===== src/rtl/dmem_arb_pkg.sv =====
// Shared types and constants for the dmem arbiter: owner encoding,
// round-robin pointer values and default widths.
package dmem_arb_pkg;

    typedef enum logic [1:0] {
        OWN_NONE  = 2'd0,
        OWN_PROC  = 2'd1,
        OWN_VGA   = 2'd2,
        OWN_SERVO = 2'd3
    } owner_t;

    localparam logic RR_VGA   = 1'b0;
    localparam logic RR_SERVO = 1'b1;

    localparam int DEF_ADDR_W       = 12;
    localparam int DEF_DATA_W       = 32;
    localparam int DEF_STARVE_LIMIT = 64;

endpackage


===== src/rtl/dmem_arb_wait_ctr.sv =====
// Saturating wait counter for one arbitrated client; limit_hit is high
// while the count sits at STARVE_LIMIT.
module dmem_arb_wait_ctr
    import dmem_arb_pkg::*;
#(
    parameter int STARVE_LIMIT = DEF_STARVE_LIMIT
) (
    input  logic clock,
    input  logic reset,
    input  logic req,
    input  logic gnt,
    output logic limit_hit
);

    localparam int CW = $clog2(STARVE_LIMIT) + 1;
    localparam logic [CW-1:0] LIMIT = CW'(STARVE_LIMIT);

    logic [CW-1:0] count;

    always_ff @(posedge clock) begin
        if (reset || !req || gnt) begin
            count <= '0;
        end else if (count != LIMIT) begin
            count <= count + 1'b1;
        end
    end

    assign limit_hit = (count == LIMIT);

endmodule


===== src/rtl/dmem_arbiter.sv =====
// Single-port dmem arbiter: processor has absolute priority, VGA writes and
// servo reads share the remaining cycles round-robin with zero grant latency.
module dmem_arbiter
    import dmem_arb_pkg::*;
#(
    parameter int ADDR_W       = DEF_ADDR_W,
    parameter int DATA_W       = DEF_DATA_W,
    parameter int STARVE_LIMIT = DEF_STARVE_LIMIT
) (
    input  logic              clock,
    input  logic              reset,
    input  logic              proc_en,
    input  logic [ADDR_W-1:0] proc_addr,
    input  logic [DATA_W-1:0] proc_data,
    input  logic              proc_wren,
    input  logic              vga_req,
    input  logic [ADDR_W-1:0] vga_addr,
    input  logic [DATA_W-1:0] vga_wdata,
    output logic              vga_gnt,
    input  logic              servo_req,
    input  logic [ADDR_W-1:0] servo_addr,
    output logic              servo_gnt,
    output logic              servo_rvalid,
    output logic [DATA_W-1:0] servo_rdata,
    output logic [ADDR_W-1:0] mem_addr,
    output logic [DATA_W-1:0] mem_data,
    output logic              mem_wren,
    input  logic [DATA_W-1:0] mem_q,
    output logic              starve
);

    owner_t            owner;
    logic              rr_last;
    logic              pend_p1;
    logic [DATA_W-1:0] rdata_p1;
    logic              vga_hit;
    logic              servo_hit;
    logic              starve_q;

    always_comb begin
        owner = OWN_NONE;
        if (reset) begin
            owner = OWN_NONE;
        end else if (proc_en) begin
            owner = OWN_PROC;
        end else if (vga_req && servo_req) begin
            owner = (rr_last == RR_VGA) ? OWN_SERVO : OWN_VGA;
        end else if (vga_req) begin
            owner = OWN_VGA;
        end else if (servo_req) begin
            owner = OWN_SERVO;
        end
    end

    always_comb begin
        mem_addr = '0;
        mem_data = '0;
        mem_wren = 1'b0;
        case (owner)
            OWN_PROC: begin
                mem_addr = proc_addr;
                mem_data = proc_data;
                mem_wren = proc_wren;
            end
            OWN_VGA: begin
                mem_addr = vga_addr;
                mem_data = vga_wdata;
                mem_wren = 1'b1;
            end
            OWN_SERVO: begin
                mem_addr = servo_addr;
            end
            default: begin
            end
        endcase
    end

    assign vga_gnt   = (owner == OWN_VGA);
    assign servo_gnt = (owner == OWN_SERVO);

    // Pointer moves only on client grants; processor cycles leave it alone.
    always_ff @(posedge clock) begin
        if (reset) begin
            rr_last <= RR_SERVO;
        end else if (owner == OWN_VGA) begin
            rr_last <= RR_VGA;
        end else if (owner == OWN_SERVO) begin
            rr_last <= RR_SERVO;
        end
    end

    // Stage p1: dmem clocks on the falling edge, so mem_q already holds the
    // servo word at the rising edge that ends the grant cycle.
    always_ff @(posedge clock) begin
        if (reset) begin
            pend_p1  <= 1'b0;
            rdata_p1 <= '0;
        end else begin
            pend_p1 <= (owner == OWN_SERVO);
            if (owner == OWN_SERVO) begin
                rdata_p1 <= mem_q;
            end
        end
    end

    assign servo_rvalid = pend_p1 & ~reset;
    assign servo_rdata  = rdata_p1;

    dmem_arb_wait_ctr #(
        .STARVE_LIMIT(STARVE_LIMIT)
    ) u_vga_wait (
        .clock    (clock),
        .reset    (reset),
        .req      (vga_req),
        .gnt      (vga_gnt),
        .limit_hit(vga_hit)
    );

    dmem_arb_wait_ctr #(
        .STARVE_LIMIT(STARVE_LIMIT)
    ) u_servo_wait (
        .clock    (clock),
        .reset    (reset),
        .req      (servo_req),
        .gnt      (servo_gnt),
        .limit_hit(servo_hit)
    );

    always_ff @(posedge clock) begin
        if (reset) begin
            starve_q <= 1'b0;
        end else begin
            starve_q <= starve_q | vga_hit | servo_hit;
        end
    end

    assign starve = starve_q | vga_hit | servo_hit;

endmodule


===== config.mk =====
export PLATFORM = ihp-sg13g2
export DESIGN_NAME = dmem_arbiter
export DESIGN_NICKNAME = d
export VERILOG_FILES = /design/src/rtl/dmem_arb_pkg.sv /design/src/rtl/dmem_arb_wait_ctr.sv /design/src/rtl/dmem_arbiter.sv
export SDC_FILE = /design/constraint.sdc
export NUM_CORES = 1
export LEC_CHECK = 0
export BUFFER_PORTS_ARGS = -buffer_cell sg13g2_buf_1
export CORE_ASPECT_RATIO = 0.6
export CORE_MARGIN = 30
export CORE_UTILIZATION = 45
export DETAILED_ROUTE_END_ITERATION = 6
export PLACE_DENSITY_LB_ADDON = 0.3
export SETUP_SLACK_MARGIN = 0.4
export SYNTH_ARGS = -nofsm -noshare
export SYNTH_HDL_FRONTEND = slang
export SYNTH_SLANG_ARGS = --single-unit
export TNS_END_PERCENT = 100

===== constraint.sdc =====
create_clock -name clock -period 1.7 [get_ports clock]
set_input_delay 0.51 -clock clock [delete_from_list [all_inputs] [get_ports clock]]
set_output_delay 0.51 -clock clock [all_outputs]
set_load 0.005 [all_outputs]

# After elaboration in Yosys (flattened, before gate mapping)
# Index checks and enable logic that the tools add are counted.
# word_totals
register_bits	49
input_bits	138
wordCells	38
# classes
add_sub_neg	2
muxes	11
n_reduce_logical	8
n_bitwise	4
eq_ne	7
# ops
operator	n
$pmux 32 s2	1
$pmux 12 s3	1
$add 7x1->7 const B	2
$eq 7x7->1 const B	2
$ne 7x7->1 const B	2
$mux 2	5
$eq 2x2->1 const B	2
$logic_or 1x1->1	4
$mux 1	3
$eq 2x1->1 const B	1
$logic_not 1->1	2
$or 1x1->1	2
$pmux 1 s2	1
$reduce_bool 2->1	1
$and 1x1->1	1
$logic_and 1x1->1	1
$not 1->1	1

# Depth between registers and ports, before layout
# Gate-level depths: netlist of the first run.
# logic_depth
depth_word	8
depth_mapped	6

# By module
# From an unflattened synthesis of the first run, not the netlist that was laid out.
# unflattened
cells_unflattened	320
area_unflattened_um2	5448.6
# by_module_without_submodules
module	cells_per_inst	instances	area_per_inst_um2	seq_area_each_um2
dmem_arbiter	252	1	4233.0	1714.6
dmem_arb_wait_ctr	34	2	607.8	342.9

# Least setup slack after synthesis of the first run
# OpenSTA, ideal clock, no wires.
# synth_timing
path_kind	input to output
startpoint	input port reset
endpoint	output port mem_data[23]
t_arrival_ns	1.089
slack_ns	0.101
required_ns	1.190
stages	6
cell_sequence	buf_4 nor2b_2 and3_1 buf_4 buf_8 a21o_1
# synth_between
elab_chain_cells	3
word_cells_on_any_way	4
classes_between	eq/ne: 2; mux: 2
# synth_rtl
item	line	source
start, declared	dmem_arbiter.sv:11	input logic reset,
$mux 2	dmem_arbiter.sv:42	if (reset) begin
$eq 2x2->1	--	
via vga_gnt	dmem_arbiter.sv:19	output logic vga_gnt,
$pmux 32 s2	dmem_arbiter.sv:59	case (owner)
end, declared	dmem_arbiter.sv:26	output logic [DATA_W-1:0] mem_data,
# The timed path passes the listed nets, and every way through them passes these cells.

# Worst setup path after layout of the first run
# layout_timing
startpoint	input port vga_req
endpoint	output port mem_data[10]
# layout_between
elab_chain_cells	6
word_cells_on_any_way	8
classes_between	eq/ne: 2; mux: 5; reduce/logical: 1
# layout_rtl
item	line	source
start, declared	dmem_arbiter.sv:16	input logic vga_req,
$mux 2 / $logic_and 1x1->1 (equally long branches)	dmem_arbiter.sv:48, dmem_arbiter.sv:46	
$mux 2 *	dmem_arbiter.sv:46	end else if (vga_req && servo_req) begin
$mux 2 *	dmem_arbiter.sv:44	end else if (proc_en) begin
$mux 2 *	dmem_arbiter.sv:42	
$eq 2x2->1 / $eq 2x1->1 (equally long branches)	dmem_arbiter.sv:59	
$pmux 32 s2 *	dmem_arbiter.sv:59	
# Every way passes the cells marked *; elsewhere a longest branch is shown, timed or not.

==> qor.yml, run 1 <==
drive_gt1_share_pct: 20.41
reg2reg_to: "starve_q$_SDFF_PP0_"
io_pins: 219
violations: "negative setup slack"
ir_worst_vdd_v: 0.002040
clk_pin_slew_ps: 30
syn_area_per_cell_sq_um: 16.89
clkSinkCount: 49
dp_hpwl_microns: 15930
fin_crit_sh_pct: 103.2
fmax_mhz: 569.8
setup_viol: 35
worst_slack_ps: -55.03
cp-end-kind: "output port"
core-area_sq_um: 11780
worstHoldStart: "u_servo_wait.count[0]$_SDFFE_PP0P_"
rr_worst_depth: 15
maxCapViolCount: 0
ys_ff_latch: 49
fin_crit_ps: 1755
die_area_sq_um: 29360
critical_path.max_stage_delay_ps: 180
timing.hold.ws_ps: 354.0
ys_warn_count: 1
cts_made_buffers: 9
crit_type: "input pin to output port"
holdPathEnd: "u_servo_wait.count[0]$_SDFFE_PP0P_"
status: "complete, but fails checks"
drtPass1Iterations: 4
worstMarginPinSlew_ps: 398.8
crit_start: "vga_req"
via_per_inst: 5.645
start_kind: "input pin"
portBuffers: 218
r2r_setup_slack_ps: 80
track_usage_pct: 9.287
drt_iter0_markers: 317
fanout_violations: 0
synthToLayoutAreaGrowth_pct: 70.29
path_common_cell: "buf_2"
antenna_found_initial: 0
leakagePower_nw: 246.4
cts-root-buf: "buf_8"
postRouteAntennaNets: 0
route.detailed.wl_per_inst_microns: 33.80
fin_total_pwr_mw: 2.813
grt_max_degree: 9
initial_core_util_pct: 46.32
netlist_area_sq_um: 5454
cp_data_required_time_ps: 1190
p_per_area_nw_per_um2: 302.9
postSynthCellCount: 323
grt_pass1_vias: 3731
vias: 3844
nets: 814
yosysSeqAreaShare_pct: 44.01
die_w_microns: 202.1
die_h_microns: 145.3
routed_wl_microns: 23020
grt_overflow: 0
cp_max_fo: 5
synth_cell_types: 28
path_cells: "buf_16 > nor2b_2 > and3_2 > buf_2 > buf_8 > a21o_1 > buf_2"
hold_viol: 0
cts.path.max_buffers: 2
slew_violations: 0
drc: 0
slew_headroom_pct: 84.09
fin_skew_ps: 3.959
rows: 22
clock_latency_ps: 180
grt_setup_unrepaired: "true"
grt_pass1_wl_microns: 30070
cp_slowest_cell: "and3_2"
diodes: 0
cts_htree_levels: 3
r2r-start: "u_servo_wait.count[5]$_SDFFE_PP0P_"
cts_tree: "built"
hp-class: "flip-flop to flip-flop"
tapCellCount: 0
place_congestion: 0.5979
hold_depth: 1
cp.arrival_ps: 1250
-- cell usage after synthesis --
library cell	number	area, sq um
nand2b_1	1	9.072
inv_2	1	7.258
xnor2_1	4	58.06
nand2_1	18	130.6
buf_1	14	101.6
buf_4	3	43.55
and3_1	3	38.10
nand3_1	17	154.2
a21o_1	34	431.8
a21oi_1	4	36.29
and2_1	32	290.3
o21ai_1	6	54.43
nor2b_2	2	25.40
or3_1	3	38.10
nor2b_1	35	317.5
nand4_1	28	304.8
xor2_1	4	58.06
dfrbpq_1	49	2400
buf_2	1	9.072
nand3b_1	2	25.40
inv_1	5	27.22
tiehi	1	7.258
mux2_1	32	580.6
nor3_1	6	54.43
nor4_1	2	21.77
nor2_1	8	58.06
and4_1	2	29.03
buf_8	6	141.5
-- metrics by stage --
| stage | setup WS [ps] | instances | utilization [%] | cell area [sq um] | setup TNS (ps) |
|---|---|---|---|---|---|
| after floorplan | 142.0 | 371 | - | 5910 | 0 |
| after global placement | -25.50 | 619 | 65.32 | 7691 | -412.9 |
| after detailed placement | -105.1 | 619 | 65.32 | 7691 | -1918 |
| after CTS | -14.20 | 672 | 76.07 | 8958 | -151.6 |
| after global routing | -75.80 | 681 | 78.88 | 9288 | -1813 |
| final | -55.03 | 681 | 78.88 | 9288 | -995.7 |
-- critical path: cells and delay by family --
| kind | cells | cell delay (ps) |
|---|---|---|
| buffers and inverters | 4 | 320 |
| and+or+nand+nor | 2 | 300 |
| AOI/OAI and AO/OA | 1 | 110 |
-- final cells by class --
cell class,count,area [sq um]
sequential,49,2411
fill,465,2488
clock inverter,7,38.10
tie,49,355.6
multi-input combinational,243,2758
timing repair buffer,318,3462
inverter,6,50.80
clock buffer,9,212.3
-- routing by layer --
layer / share of wire [%] / routed length, microns / track usage (%)
Metal5: 0 / 0 / 0
Metal4: 7.7 / 1762 / 0.6374
Metal3: 36 / 8358 / 12.30
Metal2: 56 / 12900 / 25.88
-- cell families after synthesis --
group / count (synthesis) / synth area share [%]
mux: 32 / 10.65
flops: 49 / 44.01
xor+xnor: 8 / 2.129
buf+inv: 30 / 6.055
simple gates: 159 / 27.45
other cells: 1 / 0.1331
compound gates: 44 / 9.581
-- worst max path at each step --
| stage | to | slack [ps] | cells after the start |
|---|---|---|---|
| 4_1_cts | mem_data[31] | -10 | 7 |
| 5_1_grt | mem_addr[2] | -80 | 7 |
| 3_5_place_dp | mem_data[24] | -110 | 7 |
| 2_1_floorplan | mem_data[23] | 140 | 6 |
| 3_3_place_gp | mem_data[15] | -30 | 7 |
| 6_report | mem_data[10] | -60 | 7 |
-- what timing repair did --
item,4_1_cts,5_1_grt
pin swaps,16,29
setup buffers,37,9
hold endpoints to repair,0,0
hold buffers,0,0
gates resized for setup,108,47
endpoints found under the setup margin,76,85
-- where the power goes --
| group | total [mW] | switching, mW | internal [mW] |
|---|---|---|---|
| clock | 0.708 | 0.306 | 0.402 |
| combinational | 0.484 | 0.199 | 0.285 |
| sequential | 1.62 | 0.0157 | 1.61 |
-- sequential cells by signal, indices dropped and copies added (netlist names) --
name,count
u_vga_wait.count,7
pend_p1,1
u_servo_wait.count,7
rr_last,1
servo_rdata,32
starve_q,1
-- layout by cell type, fill, tap and decap left out --
cell type and count:
a21o_1 34, and2_1 32, inv_4 1, nand2b_2 1
or3_1 3, nand3_1 17, a21oi_1 4, buf_16 17
o21ai_1 6, xor2_1 4, buf_8 31, nor2b_1 33
xnor2_1 4, nor2b_2 4, nand4_1 28, and3_2 2
inv_1 11, inv_8 1, buf_1 207, tiehi 49
dfrbpq_2 6, buf_4 3, buf_2 69, nor4_2 2
and3_1 1, nand2_2 1, dfrbpq_1 43, nor2_2 1
and4_1 2, nand3b_1 2, mux2_1 32, nor3_1 6
nand2_1 17, nor2_1 7
No activity file was read; power rests on OpenSTA's default activity.
==> inputs of run 2 (changes only) <==
Settings changed: TNS_END_PERCENT 100 to 10.
==> qor.yml, run 2 (synthesis results as in run 1) <==
io_pins: 219  # unchanged
synthToLayoutAreaGrowth_pct: 54.09
setup_viol: 1  # -97%
die_area_sq_um: 29360  # unchanged
track_usage_pct: 8.169  # -1.1 points
timing.hold.ws_ps: 325.3  # -28.69 ps
cp_data_required_time_ps: 1190  # about the same
crit_start: "vga_req"
path_cells: "buf_8 > nor2b_2 > and3_2 > buf_8 > buf_8 > a21o_1 > buf_2"
ir_worst_vdd_v: 0.002963  # +45%
place_congestion: 0.5719  # -4.3%
fin_crit_ps: 1707  # -48.28 ps
grt_pass1_wl_microns: 26220  # -13%
cts_htree_levels: 3  # unchanged
hp-class: "flip-flop to flip-flop"
pwr-share-seq_pct: 59.7  # +2.1 points
initial_core_util_pct: 46.32  # unchanged
route.detailed.wl_per_inst_microns: 30.50  # -9.8%
cts_made_buffers: 9  # unchanged
cts.path.max_buffers: 2  # unchanged
cp.arrival_ps: 1200  # -50 ps
clock_latency_ps: 170  # about the same
postRouteAntennaNets: 0  # unchanged
nets: 767  # -5.8%
dp_hpwl_microns: 16570  # +4.0%
final_cell_count_no_fill: 634  # -6.9%
grt_setup_unrepaired: "true"
maxCapViolCount: 0  # unchanged
clk_pin_slew_ps: 30  # about the same
worstMarginPinSlew_ps: 360.0  # -38.77 ps
p_switching_uw: 476.7  # -8.5%
fin_total_pwr_mw: 2.716  # -3.4%
multi_input_area_sq_um: 2745  # -0.46%
tapCellCount: 0  # unchanged
slew_violations: 0  # unchanged
violations: "negative setup slack"
fill_cells: 571  # +23%
worst_slack_ps: -6.751  # +48.28 ps
path_common_cell: "buf_8"
portBuffers: 218  # unchanged
dpl.cell_count: 615  # -0.65%
cp-end-kind: "output port"
final_cell_mix: "buf_1, buf_2, tiehi"
core-area_sq_um: 11780  # unchanged
drive_gt1_share_pct: 18.14  # -2.3 points
drc: 0  # unchanged
grt_pass1_vias: 3394  # -9.0%
cts_tree: "built"
slew_headroom_pct: 85.64  # +1.5 points
crit_buf_inv: 4  # unchanged
fmax_mhz: 585.9  # +2.8%
rows: 22  # unchanged
switching_share_pct: 17.55  # -0.96 points
power_frac_comb_pct: 15.0  # -2.2 points
drt_iter0_markers: 276  # -13%
clockPowerShare_pct: 25.4  # +0.2 points
internal-power_mw: 2.239  # -2.3%
clkSinkCount: 49  # unchanged
die_w_microns: 202.1  # unchanged
leakagePower_nw: 271.6  # +10%
seq_area_sq_um: 2408  # -0.15%
largest_register_ffs: 32  # unchanged
die_h_microns: 145.3  # unchanged
cts_hold_buf: 0  # unchanged
via_per_inst: 5.203  # -7.8%
final_common_cell: "buf_1"
drtPass1Iterations: 4  # unchanged
cp_slowest_cell: "and3_2"
antenna_found_initial: 0  # unchanged
vias: 3299  # -14%
fin_skew_ps: 3.547  # -0.4124 ps
p_per_area_nw_per_um2: 323.2  # +6.7%
grt_max_degree: 9  # unchanged
diodes: 0  # unchanged
critical_path.max_stage_delay_ps: 150  # -30 ps
path_delay_family: "buffers and inverters"
fin_crit_sh_pct: 100.4  # -2.8 points
routed_wl_microns: 19340  # -16%
cts-root-buf: "buf_8"
grt_overflow: 0  # unchanged
cp_max_fo: 8  # +3
fin_util_pct: 71.37  # -7.5 points
hold_viol: 0  # unchanged
worstHoldStart: "starve_q$_SDFF_PP0_"
status: "complete, but fails checks"
r2r_setup_slack_ps: 600  # +520 ps
crit_type: "input pin to output port"
start_kind: "input pin"
fin_tns_setup_ps: -6.751  # +989.0 ps
fanout_violations: 0  # unchanged
r2r-start: "rr_last$_SDFFE_PP1P_"
-- run 2: cell types whose count changed in the layout (fill, tap and decap cells not counted), sizes merged --
cell / delta
buf: -47
-- run 2: timing repair --
item | 4_1_cts | 5_1_grt
hold endpoints to repair | 0 | 0
gates cloned | 0 | 0
endpoints found under the setup margin | 84 | 83
setup buffers | 2 | 1
resized for setup | 75 | 38
pin swaps | 13 | 17
-- run 2: metrics by stage --
| step | setup slack (ps) | instance area (sq um) |
|---|---|---|
| final | -6.751 | 8404 |
| after global routing | -38.29 | 8404 |
| after CTS | -19.10 | 8145 |
| after detailed placement | -94.23 | 7586 |
| after global placement | -59.75 | 7586 |
| after floorplan | 141.6 | 5908 |
-- run 2: cell type report --
class	instances	area share [%]
flip-flops and latches	49	28.65
repair buffers	271	31.02
clock inverters	7	0.4534
clock buffers	9	2.526
multi-input cells	243	32.66
tie cells	49	4.231
inverters	6	0.4534
-- run 2: worst register-to-register path: cells and delay by family, from the launching register on --
kind,cells,stage delay [ps]
DFF,1,220
muxes,1,130
buffers and inverters,4,430
and+or+nand+nor,2,200
-- run 2: path summary, 6_finish.rpt --
path / to / cells after the start
worst max-delay path: mem_data[8] / 7
worst min-delay path: starve_q$_SDFF_PP0_ / 2
worst max register to register: servo_rdata[11]$_SDFFE_PP0P_ / 7
worst min register to register: starve_q$_SDFF_PP0_ / 2
-- run 2: power by group through the flow --
stage          logic (mW)  clock network [mW]  registers, mW
5_1_grt             0.438               0.739           1.62
3_3_place_gp        0.329                   0           1.63
4_1_cts             0.370               0.704           1.62
3_5_place_dp        0.337                   0           1.63
6_report            0.407               0.689           1.62
2_1_floorplan       0.168                   0           1.63
-- run 2: routing by layer --
metal | GRT usage [%] | vias up | wire (microns)
Metal5 | 0 | - | 0
Metal2 | 23.57 | 1446 | 11990
Metal1 | - | 1738 | -
Metal3 | 10.53 | 115 | 6579
Metal4 | 0.1334 | 0 | 769
